`config.mk`:
```
export PLATFORM = ihp-sg13g2
export DESIGN_NAME = alu_drive_check
export DESIGN_NICKNAME = d
export VERILOG_FILES = /design/src/rtl/alu_drive_check.sv
export SDC_FILE = /design/constraint.sdc
export NUM_CORES = 1
export LEC_CHECK = 0
export ABC_AREA = 1
export ABC_CLOCK_PERIOD_IN_PS = 4290
export BUFFER_PORTS_ARGS = -buffer_cell sg13g2_buf_4
export CAP_MARGIN = 20
export CORE_UTILIZATION = 47
export DETAILED_ROUTE_END_ITERATION = 8
export PLACE_DENSITY = 0.71
export SYNTH_ARGS = -nofsm -noshare
export SYNTH_HDL_FRONTEND = slang
export SYNTH_SLANG_ARGS = --single-unit
export TNS_END_PERCENT = 1
```
`constraint.sdc`:
```
create_clock -name clk -period 4.29 [get_ports clk]
set_clock_uncertainty 0.15 [all_clocks]
set_input_delay 0.429 -clock clk [delete_from_list [all_inputs] [get_ports clk]]
set_output_delay 0.429 -clock clk [all_outputs]
set_load 0.02 [all_outputs]
```
`src/rtl/alu_drive_check.sv`:
```
// Driver/checker for the TinyALU: accepts ops on valid/ready, drives start/op/A/B, checks result.
// Optional coverage bits (cov_op_hit, cov_corner, cov_done) are compiled in with `define ALU_COVERAGE_EN.
module alu_drive_check #(
  parameter int TIMEOUT = 16,
  parameter int CNT_W   = 16
) (
  input  logic             clk,
  input  logic             reset,
  input  logic             op_valid,
  output logic             op_ready,
  input  logic [2:0]       op_code,
  input  logic [7:0]       op_a,
  input  logic [7:0]       op_b,
  output logic             start,
  output logic [2:0]       op,
  output logic [7:0]       A,
  output logic [7:0]       B,
  input  logic             done,
  input  logic [15:0]      result,
  output logic             res_valid,
  output logic [15:0]      res_actual,
  output logic [15:0]      res_expected,
  output logic             res_mismatch,
  output logic             res_timeout,
  output logic [CNT_W-1:0] pass_count,
  output logic [CNT_W-1:0] err_count,
  output logic             illegal_op,
  output logic             spurious_done,
  output logic [4:0]       cov_op_hit,
  output logic [3:0]       cov_corner,
  output logic             cov_done
);

  typedef enum logic {IDLE, BUSY} state_t;

  localparam int          TW    = (TIMEOUT < 2) ? 1 : $clog2(TIMEOUT);
  localparam logic [TW-1:0] TLAST = TW'(TIMEOUT - 1);

  state_t        state;
  logic [TW-1:0] tcount;
  logic [15:0]   predicted;
  logic          accept;
  logic          alu_code;

  assign accept   = op_valid & op_ready & (state == IDLE);
  assign alu_code = (op_code >= 3'd1) && (op_code <= 3'd4);

  // Prediction is formed from the registered op/A/B, so it is stable for the whole transaction.
  always_comb begin
    predicted = '0;
    case (op)
      3'd1:    predicted = 16'(A) + 16'(B);
      3'd2:    predicted = 16'(A & B);
      3'd3:    predicted = 16'(A ^ B);
      3'd4:    predicted = 16'(A) * 16'(B);
      default: predicted = '0;
    endcase
  end

  function automatic logic [CNT_W-1:0] sat_inc(input logic [CNT_W-1:0] v);
    return (&v) ? v : v + 1'b1;
  endfunction

  // Single FSM; op_ready is registered so it first rises one edge after reset releases.
  always_ff @(posedge clk or posedge reset) begin
    if (reset) begin
      state         <= IDLE;
      tcount        <= '0;
      op_ready      <= 1'b0;
      start         <= 1'b0;
      op            <= '0;
      A             <= '0;
      B             <= '0;
      res_valid     <= 1'b0;
      res_actual    <= '0;
      res_expected  <= '0;
      res_mismatch  <= 1'b0;
      res_timeout   <= 1'b0;
      pass_count    <= '0;
      err_count     <= '0;
      illegal_op    <= 1'b0;
      spurious_done <= 1'b0;
    end else begin
      res_valid <= 1'b0;
      case (state)
        IDLE: begin
          op_ready <= 1'b1;
          if (done)
            spurious_done <= 1'b1;
          if (accept) begin
            if (alu_code) begin
              op       <= op_code;
              A        <= op_a;
              B        <= op_b;
              start    <= 1'b1;
              op_ready <= 1'b0;
              tcount   <= '0;
              state    <= BUSY;
            end else if (op_code >= 3'd5) begin
              illegal_op <= 1'b1;
            end
          end
        end
        BUSY: begin
          // done is checked first so it wins over a simultaneous timeout expiry
          if (done) begin
            start        <= 1'b0;
            op_ready     <= 1'b1;
            state        <= IDLE;
            res_valid    <= 1'b1;
            res_actual   <= result;
            res_expected <= predicted;
            res_mismatch <= (result != predicted);
            res_timeout  <= 1'b0;
            if (result != predicted)
              err_count <= sat_inc(err_count);
            else
              pass_count <= sat_inc(pass_count);
          end else if (tcount == TLAST) begin
            start        <= 1'b0;
            op_ready     <= 1'b1;
            state        <= IDLE;
            res_valid    <= 1'b1;
            res_actual   <= '0;
            res_expected <= predicted;
            res_mismatch <= 1'b1;
            res_timeout  <= 1'b1;
            err_count    <= sat_inc(err_count);
          end else begin
            tcount <= tcount + 1'b1;
          end
        end
        default: state <= IDLE;
      endcase
    end
  end

`ifdef ALU_COVERAGE_EN
  // Coverage is sampled on every accepted op, including the ones that never reach the ALU.
  always_ff @(posedge clk or posedge reset) begin
    if (reset) begin
      cov_op_hit <= '0;
      cov_corner <= '0;
    end else if (accept) begin
      case (op_code)
        3'd0:    cov_op_hit[0] <= 1'b1;
        3'd1:    cov_op_hit[1] <= 1'b1;
        3'd2:    cov_op_hit[2] <= 1'b1;
        3'd3:    cov_op_hit[3] <= 1'b1;
        3'd4:    cov_op_hit[4] <= 1'b1;
        default: cov_op_hit <= cov_op_hit;
      endcase
      if (alu_code) begin
        if (op_a == 8'h00) cov_corner[0] <= 1'b1;
        if (op_a == 8'hFF) cov_corner[1] <= 1'b1;
        if (op_b == 8'h00) cov_corner[2] <= 1'b1;
        if (op_b == 8'hFF) cov_corner[3] <= 1'b1;
      end
    end
  end

  assign cov_done = (&cov_op_hit) & (&cov_corner);
`else
  assign cov_op_hit = '0;
  assign cov_corner = '0;
  assign cov_done   = 1'b0;
`endif

endmodule

```
## Word-level counts from Yosys, hierarchy flattened

Index checks and enable logic that the tools add are counted.
Widths: inputs -> output; s select.

- Output and inout bits: 100
- Word-level logic and storage cells: 90
- Bits of input ports: 39
- Flip-flop bits (word level): 95

- Add/subtract/negate cells: 4
- Reduce and logical (&&, ||, !) cells: 12
- Multipliers: 1
- Magnitude comparators: 3
- Eq/ne operators: 12
- Bitwise gates (word level): 8
- Muxes and demuxes: 34

Operators by type and width:

| cell | count |
|---|---|
| $mux 16 | 8 |
| $pmux 16 s4 | 1 |
| $add 16x1->16 const B | 2 |
| $reduce_and 16->1 | 2 |
| $mux 1 | 17 |
| $mul 8x8->16 | 1 |
| $mux 4 | 4 |
| $ne 16x16->1 | 1 |
| $reduce_and 4->1 | 3 |
| $add 8x8->9 | 1 |
| $reduce_and 3->1 | 3 |
| $and 8x8->8 | 1 |
| $ne 2x2->1 const B | 4 |
| $pmux 4 s2 | 1 |
| $xor 8x8->8 | 1 |
| $eq 3x2->1 const B | 2 |
| $pmux 1 s2 | 3 |
| $add 4x1->4 const B | 1 |
| $eq 4x4->1 const B | 1 |
| $not 1->1 | 4 |
| $reduce_and 2->1 | 2 |
| $eq 3x1->1 const B | 1 |
| $eq 3x3->1 const B | 1 |
| $ge 3x1->1 const B | 1 |
| 7 further kinds | 8 |

## Logic depth before layout (Yosys ltp)

Gate-level depths: netlist of run 1.

- Depth after elaboration: 5
- Depth in mapped cells: 40
- Gate-level depth less buffers: 37

## Least setup slack after synthesis of run 1

Ideal clock, no wire load.

- Path kind: register -> register
- Start: register A[1]
- End: register err_count[0]
- Data required time: 4021 ps
- Path buffers: 4
- Clock period less this slack: 3088 ps
- Library setup time: 119 ps
- Arrival time: 2820 ps
- Stages on the path, launching flop included: 35
- Path slack: 1202 ps
- Path through: dfrbpq_1 buf_16 nand2_2 xnor2_1 xnor2_1 nand2_2 nand2_1 nand2b_2 and2_1 xnor2_1 xor2_1 xnor2_1 xnor2_1 nand2_2 nand2_2 nand2_2 nand2_2 nand2_2 nand3_1 nand3_1 nand2_2 nand2_2 nand2_2 nand2_1 nand2_2 nand3_1 nand2_2 nand2_2 buf_8 nand2_2 buf_8 nand2_2 buf_8 nand2_2 nand2_2

- Cells in the longest elaborated chain, start to end: 5
- Elaborated cells between the ends (all ways): 8
- Those cells by class: 1 x add/sub; 1 x mul; 2 x eq/ne; 1 x mux; 2 x bitwise; 1 x reduce/logical

Ends and longest elaborated chain:

| element | RTL line | text |
|---|---|---|
| from (decl) | 16 | `output logic [7:0] A,` |
| from (signal assigned) | 93 | `A <= op_a;` |
| $mul 8x8->16 (tied with other cells) | 55 | `3'd4: predicted = 16'(A) * 16'(B);` |
| $pmux 16 s4 * | 51 | `case (op)` |
| $ne 16x16->1 * | 115 | `if (result != predicted)` |
| $ne 2x1->1 (no source line) * | -- |  |
| $reduce_and 3->1 (no source line) * | -- |  |
| to (signal assigned) | 116 | `err_count <= sat_inc(err_count);` |
| to (signal assigned) | 128 | `err_count <= sat_inc(err_count);` |
| to (decl) | 26 | `output logic [CNT_W-1:0] err_count,` |

Mark *: on every way between the ends. The rest lies on a longest branch, timed or not.
A chain may end at the register's enable or synchronous reset.

## Worst setup path in the final report of run 1

- Start: register A[0]
- End: register err_count[3]

The elaborated chain is that of the path after synthesis.

==> results of run 1 <==
-- logic make-up after synthesis --
family | after synthesis | share of synthesized area, %
buffers and inverters | 142 | 9.21
DFF | 95 | 35.0
other | 1 | 0.0546
and+or+nand+nor | 490 | 31.3
xor gates and xnor gates | 120 | 13.1
muxes | 27 | 3.68
AOI/OAI and AO/OA | 104 | 7.65
-- how the worst max path moves through the flow --
stage	slack [ps]	to	cells past startpoint	startpoint
finish	630	err_count[3]$_DFFE_PP0P_	27	A[0]$_DFFE_PP0P_
global route	120	pass_count[6]$_DFFE_PP0P_	27	A[0]$_DFFE_PP0P_
CTS	510	pass_count[5]$_DFFE_PP0P_	28	A[1]$_DFFE_PP0P_
detailed placement	530	pass_count[5]$_DFFE_PP0P_	28	A[1]$_DFFE_PP0P_
global placement	670	pass_count[4]$_DFFE_PP0P_	31	A[3]$_DFFE_PP0P_
floorplan	1200	err_count[0]$_DFFE_PP0P_	34	A[1]$_DFFE_PP0P_
-- Yosys cell counts, types with 4 or more instances --
cell type  count  share of area [%]
buf_4          5               0.55
nor2_1        56                3.1
nor2_2         4               0.33
inv_1         93                3.8
nand4_1       19                1.6
xor2_1        56                6.1
buf_1         23                1.3
nand2_2       73                6.0
nor2b_1       29                2.0
buf_16         4                1.4
buf_8         10                1.8
nand3_1       64                4.4
nand2b_1      18                1.2
and2_1        10               0.68
dfrbpq_1      95                 35
o21ai_1       40                2.7
a21o_1         7               0.67
nor3_1         6               0.41
nand2_1      204                 11
a21oi_1       42                2.9
mux2_1        27                3.7
a21oi_2        4               0.44
buf_2          4               0.27
xnor2_1       64                7.0
a22oi_1        9               0.73
-- worst max-delay path: cells and delay by family (launching register included) --
kind	cells	cell delay, ps
XOR/XNOR	5	730
buffers and inverters	2	450
AO/OA/AOI/OAI	5	620
flip-flops	1	220
AND/OR/NAND/NOR	15	1370
-- metrics by stage --
stage / instance area [µm²] / utilization, %
global route: 15700 / 56.5
finish: 15700 / 56.5
detailed placement: 15000 / 53.7
global placement: 15000 / 53.7
floorplan: 13400 / -
CTS: 15700 / 56.4
-- registers in the layout (all words and copies together) (netlist names) --
| signal | cells |
|---|---|
| start | 1 |
| res_mismatch | 1 |
| tcount | 4 |
| res_expected | 16 |
| state | 1 |
| res_actual | 16 |
| op_ready | 1 |
| res_valid | 1 |
| B | 8 |
| err_count | 16 |
| illegal_op | 1 |
| res_timeout | 1 |
| spurious_done | 1 |
| pass_count | 16 |
| op | 3 |
| A | 8 |
-- layout make-up --
cell class / instances / area, µm²
Inverter: 96 / 532
Clock buffer: 17 / 749
Tie cell: 10 / 72.6
Multi-Input combinational cell: 741 / 7420
Fill cell: 1595 / 12100
Clock inverter: 1 / 5.44
Timing Repair Buffer: 189 / 2310
Sequential cell: 95 / 4650
-- routing by layer --
layer	routed length [µm]	GRT usage, %	vias to the layer above
Metal3	12500	14.8	75
Metal1	-	-	3501
Metal5	2	0	-
Metal4	451	0	2
Metal2	13400	20.1	2812
-- timing repair --
action | CTS | global route
endpoints found under the setup margin | 0 | 3
hold buffers | 0 | 0
setup buffers | 0 | 3
endpoints found under the hold margin | 0 | 0
-- cells in the final DEF, fill, tap and decap left out --
cell type	Yosys	final
nand2_1	204	204
buf_4	5	129
dfrbpq_1	95	95
inv_1	93	94
nand2_2	73	73
nand3_1	64	64
xnor2_1	64	64
buf_1	23	60
nor2_1	56	56
xor2_1	56	56
a21oi_1	42	42
o21ai_1	40	40
nor2b_1	29	29
mux2_1	27	27
nand4_1	19	19
nand2b_1	18	18
buf_16	4	16
and2_1	10	10
tielo	1	10
a22oi_1	9	9
a21o_1	7	7
nor3_1	6	6
a21oi_2	4	4
nor2_2	4	4
nand3b_1	3	3
inv_2	2	2
or2_1	2	2
a221oi_1	2	2
inv_4	1	1
nand2b_2	1	1
nor4_1	1	1
buf_8	10	1
==> run summary, run 1 <==
Worst setup SP type -> flip-flop
Clock sinks -> 95
Non-Filler Instances -> 1149
H-tree levels -> 4
Worst-Margin Slew -> 423 ps
Yosys warnings -> 1
Antenna fix cells -> 0
Area growth syn-to-layout -> 18.3%
Max cap viols -> 0
Share of layout cells above drive strength 1 -> 20.1%
Fmax -> 0.273 GHz
Failing checks -> max-fanout violations
All-Layer GR Usage -> 8.61%
Post-route antenna net violation count -> 0
Sequential area share after synthesis -> 35.0%
Worst Setup End Kind -> flip-flop
Setup ws final -> 629 ps
Synth unique cells -> 33
Largest net degree at the start of global routing -> 17
Reg2reg end -> err_count[3]$_DFFE_PP0P_
Core area -> 27900 µm²
Site Rows -> 44
#FFs+latches synth -> 95
First-pass GRT wire length -> 41.8 mm
Max-slew headroom -> 83.1%
NumNets Final -> 1189
Critical Path AT -> 3700 ps
Worst reg2reg path depth -> 27
Die Area -> 41300 µm²
RSZ-0062 raised after global routing -> false
Initial antenna violation count -> 0
GRT overflow -> 0
Vias in the first global route -> 6526
Worst Hold Class -> flip-flop to flip-flop
Worst path max stage delay -> 250 ps
CTS root buffer -> buf_8
Syn Std Cell Area -> 13300 µm²
Setup TNS -> 0 ps
Avg Vias per Cell -> 5.56
Dpl ws -> 528 ps
Crit Path Max Fanout -> 8
CTS max path bufs -> 2
Worst hold start -> illegal_op$_DFFE_PP0P_
Vias post-DR -> 6390
CTS Buf Count -> 17
Reg clk slew, reported paths -> 30 ps
Port Buf Inserts -> 128
Synth Flop Type -> dfrbpq_1
Final Hold Vio Count -> 0
Final setup viols -> 0
Syn Inst Count -> 979
Max Slew Vio Count -> 0
IO Pins -> 139
Starting Density -> 47.7%
Crit path kind -> flip-flop to flip-flop
Wirelength per Cell -> 22.9 µm
Pins over their fanout limit -> 1
Tmin final -> 3660 ps
Syn avg cell area -> 13.6 µm²
Later-pin clock latency in the skew report -> 310 ps
Status -> complete, but fails checks
Post_cts resized -> 0
Die width -> 203 µm
Total wire length -> 26.3 mm
CTS tree -> done
Hold Path Cell Cnt -> 2
Dpl hpwl -> 21.7 mm
Worst hold slack -> 131 ps
Dpl cells -> 1128
Max stage delay cell, worst path -> buf_1
1st-pass router iterations -> 4
DRC Markers -> 0
Initial DRC count -> 192
Crit share post-route -> 85.3%
Gpl congestion -> 0.551
Worst Path Required -> 4330 ps
R2R Setup Slk -> 630 ps
Hold path endpoint -> illegal_op$_DFFE_PP0P_
RR Startpoint -> A[0]$_DFFE_PP0P_
Tap cell count -> 0
Die Height -> 203 µm
Power of run 1 is not shown: default switching activity piles up to over one toggle a cycle in this logic, so the estimate is an artifact.
==> run 2: changes to the inputs <==
--- a/config.mk
+++ b/config.mk
@@ -5,13 +5,12 @@
 export SDC_FILE = /design/constraint.sdc
 export NUM_CORES = 1
 export LEC_CHECK = 0
-export ABC_AREA = 1
 export ABC_CLOCK_PERIOD_IN_PS = 4290
 export BUFFER_PORTS_ARGS = -buffer_cell sg13g2_buf_4
 export CAP_MARGIN = 20
 export CORE_UTILIZATION = 47
 export DETAILED_ROUTE_END_ITERATION = 8
-export PLACE_DENSITY = 0.71
+export PLACE_DENSITY = 0.7
 export SYNTH_ARGS = -nofsm -noshare
 export SYNTH_HDL_FRONTEND = slang
 export SYNTH_SLANG_ARGS = --single-unit
==> run summary, run 2 <==
Status -> complete, but fails checks
Failing checks -> max-fanout violations
Worst hold slack -> 135 ps (+4.47 ps)
Top post-synthesis cells by count -> nand2_1 (116), xnor2_1 (106), dfrbpq_1 (95)
Gpl congestion -> 0.538 (-2.4%)
Area leader, netlist -> dfrbpq_1
Antenna fix cells -> 0 (unchanged)
Worst-Margin Slew -> 416 ps (-6.99 ps)
Worst Hold Class -> flip-flop to flip-flop
Critical Path AT -> 3980 ps (+280 ps)
Setup TNS -> 0 ps (unchanged)
Crit share post-route -> 92.4% (+7.1 points)
Yosys top cell area share -> 33.4% (-1.6 points)
Avg Vias per Cell -> 6.10 (+9.7%)
Final Hold Vio Count -> 0 (unchanged)
Dpl hpwl -> 24.1 mm (+11%)
Fmax -> 0.252 GHz (-7.7%)
Complex-gate fraction of the synthesized area -> 12.6% (+5.0 points)
Mux share of post-synthesis cell area -> 5.07% (+1.4 points)
Tmin final -> 3970 ps (+305 ps)
Vias in the first global route -> 6981 (+7.0%)
RSZ-0062 raised after global routing -> false
Die width -> 207 µm (+2.0%)
#FFs+latches synth -> 95 (unchanged)
Core area -> 29200 µm² (+4.9%)
Port Buf Inserts -> 128 (unchanged)
Later-pin clock latency in the skew report -> 310 ps (about the same)
Crit path kind -> flip-flop to flip-flop
Synth unique cells -> 36 (+9.1%)
Post_cts resized -> 0 (unchanged)
Yosys warnings -> 1 (unchanged)
Reg clk slew, reported paths -> 30 ps (about the same)
Most frequent cells in the layout -> buf_4 (128), nand2_1 (116), xnor2_1 (106)
CTS max path bufs -> 2 (unchanged)
NumNets Final -> 1163 (-2.2%)
Starting Density -> 47.7% (about the same)
H-tree levels -> 4 (unchanged)
Crit Path Max Fanout -> 8 (unchanged)
Worst hold start -> res_expected[15]$_DFFE_PP0P_
Main combinational cell family by area after synthesis -> simple AND/OR/NAND/NOR gates
Final setup viols -> 0 (unchanged)
Hold buffers post-CTS -> 0 (unchanged)
Tap cell count -> 0 (unchanged)
Syn Inst Count -> 973 (-0.61%)
First-pass GRT wire length -> 45.2 mm (+8.2%)
Max Slew Vio Count -> 0 (unchanged)
Worst Path Required -> 4310 ps (-20 ps)
Initial DRC count -> 325 (+69%)
All-Layer GR Usage -> 9.08% (+0.47 points)
Worst path max stage delay -> 260 ps (about the same)
Worst Setup End Kind -> flip-flop
Dpl ws -> 207 ps (-321 ps)
Initial antenna violation count -> 0 (unchanged)
Clock sinks -> 95 (unchanged)
Worst setup SP type -> flip-flop
1st-pass router iterations -> 4 (unchanged)
CTS tree -> done
Vias post-DR -> 6854 (+7.3%)
Die Height -> 207 µm (+2.0%)
Sequential area share after synthesis -> 33.4% (-1.6 points)
Syn avg cell area -> 14.3 µm² (+5.5%)
Crit path buf inv count -> 6 (+4)
Pins over their fanout limit -> 1 (unchanged)
Share of layout cells above drive strength 1 -> 15.1% (-5.0 points)
Crit path depth -> 22 (-19%)
CTS root buffer -> buf_8
Synth Flop Type -> dfrbpq_1
Max-slew headroom -> 83.4% (+0.28 points)
Max stage delay cell, worst path -> dfrbpq_1
Syn Std Cell Area -> 14000 µm² (+4.9%)
CTS Buf Count -> 17 (unchanged)
CP delay by family, top -> compound AO/OA/AOI/OAI gates
GRT overflow -> 0 (unchanged)
Worst reg2reg path depth -> 22 (-19%)
Hold Path Cell Cnt -> 2 (unchanged)
Xor and xnor area share after synthesis -> 15.2% (+2.1 points)
Die Area -> 43000 µm² (+4.0%)
Count leader, synth -> nand2_1
Max cap viols -> 0 (unchanged)
RR Startpoint -> A[2]$_DFFE_PP0P_
Post-synthesis simple-gate area fraction -> 24.5% (-6.9 points)
Crit path top cell by count -> buf_1
Wirelength per Cell -> 25.7 µm (+13%)
DP Area -> 15500 µm² (+3.4%)
Largest net degree at the start of global routing -> 17 (unchanged)
Post-route antenna net violation count -> 0 (unchanged)
DRC Markers -> 0 (unchanged)
Critical Path Source -> A[2]$_DFFE_PP0P_
Total wire length -> 28.9 mm (+10%)
Site Rows -> 45 (+2.3%)
Area growth syn-to-layout -> 16.4%
Setup ws final -> 324 ps (-305 ps)
Post-CTS Setup Bufs -> 0 (unchanged)
Cell Chain, Critical Path -> buf_1 > buf_1 > xnor2_1 > and4_1 > a21oi_1 > o21ai_1 > nand2_1 > o21ai_1 > a21oi_1 > o21ai_1 > a221oi_1 > buf_2 > buf_1 > a21o_2 > a21oi_2 > mux2_1 > or4_1 > or4_1 > buf_1 > buf_1 > nand3_1 > xnor2_1
Main area contributors after synthesis -> dfrbpq_1 (33%), xnor2_1 (11%), nand2_1 (6.0%), mux2_1 (5.1%), o21ai_1 (4.5%)
IO Pins -> 139 (unchanged)
Design area -> 16200 µm² (+3.2%)
Commonest non-fill, non-tap cell in the layout -> buf_4
## run 2: cell types whose count changed after synthesis, sizes merged, moves of 17 or more
cell,change
a22oi,+35
and2,+26
buf,+41
inv,-43
nand2,-159
nand3,-36
nor2b,-17
nor3,+21
o21ai,+29
xnor2,+42
## run 2: worst paths after layout
check                      slack [ps]                           end
max                               320      err_count[6]$_DFFE_PP0P_
min                               140  res_expected[15]$_DFFE_PP0P_
max reg2reg                       320      err_count[6]$_DFFE_PP0P_
min reg2reg                       140  res_expected[15]$_DFFE_PP0P_
max in group asynchronous        2720   res_expected[9]$_DFFE_PP0P_
min in group asynchronous         320     res_actual[1]$_DFFE_PP0P_
## run 2: worst min-delay path: stages (launching register included)
cell and delay (ps):
dfrbpq_1 180, nand2_1 40, o21ai_1 40
## run 2: metal layers
metal | global-route usage, % | wire length [µm]
Metal2 | 23.1 | 15700
Metal3 | 14.1 | 12500
Metal4 | 0.0518 | 696
Metal5 | 0 | 28
## run 2: cell families (layout without fill, tap and decap cells)
kind of cell              count (synthesis)  in the layout
and+or+nand+nor                         378            378
AOI/OAI and AO/OA                       174            174
xor gates and xnor gates                146            146
buffers and inverters                   140            281
DFF                                      95             95
muxes                                    39             39
other                                     1             10
## run 2: area by class of cell
class                           instances  area, µm²
Inverter                               53        288
Multi-Input combinational cell        737       8000
Tie cell                               10       72.6
Fill cell                            1650      13000
Clock buffer                           17        749
Timing Repair Buffer                  210       2460
Clock inverter                          1       5.44
Sequential cell                        95       4650
## run 2: per-stage QoR
stage	util, %	instances
2_1_floorplan	-	982
3_3_place_gp	52.9	1102
3_5_place_dp	52.9	1102
4_1_cts	55.5	1120
5_1_grt	55.5	1123
6_report	55.5	1123
Power of run 2 is left out for the same reason.
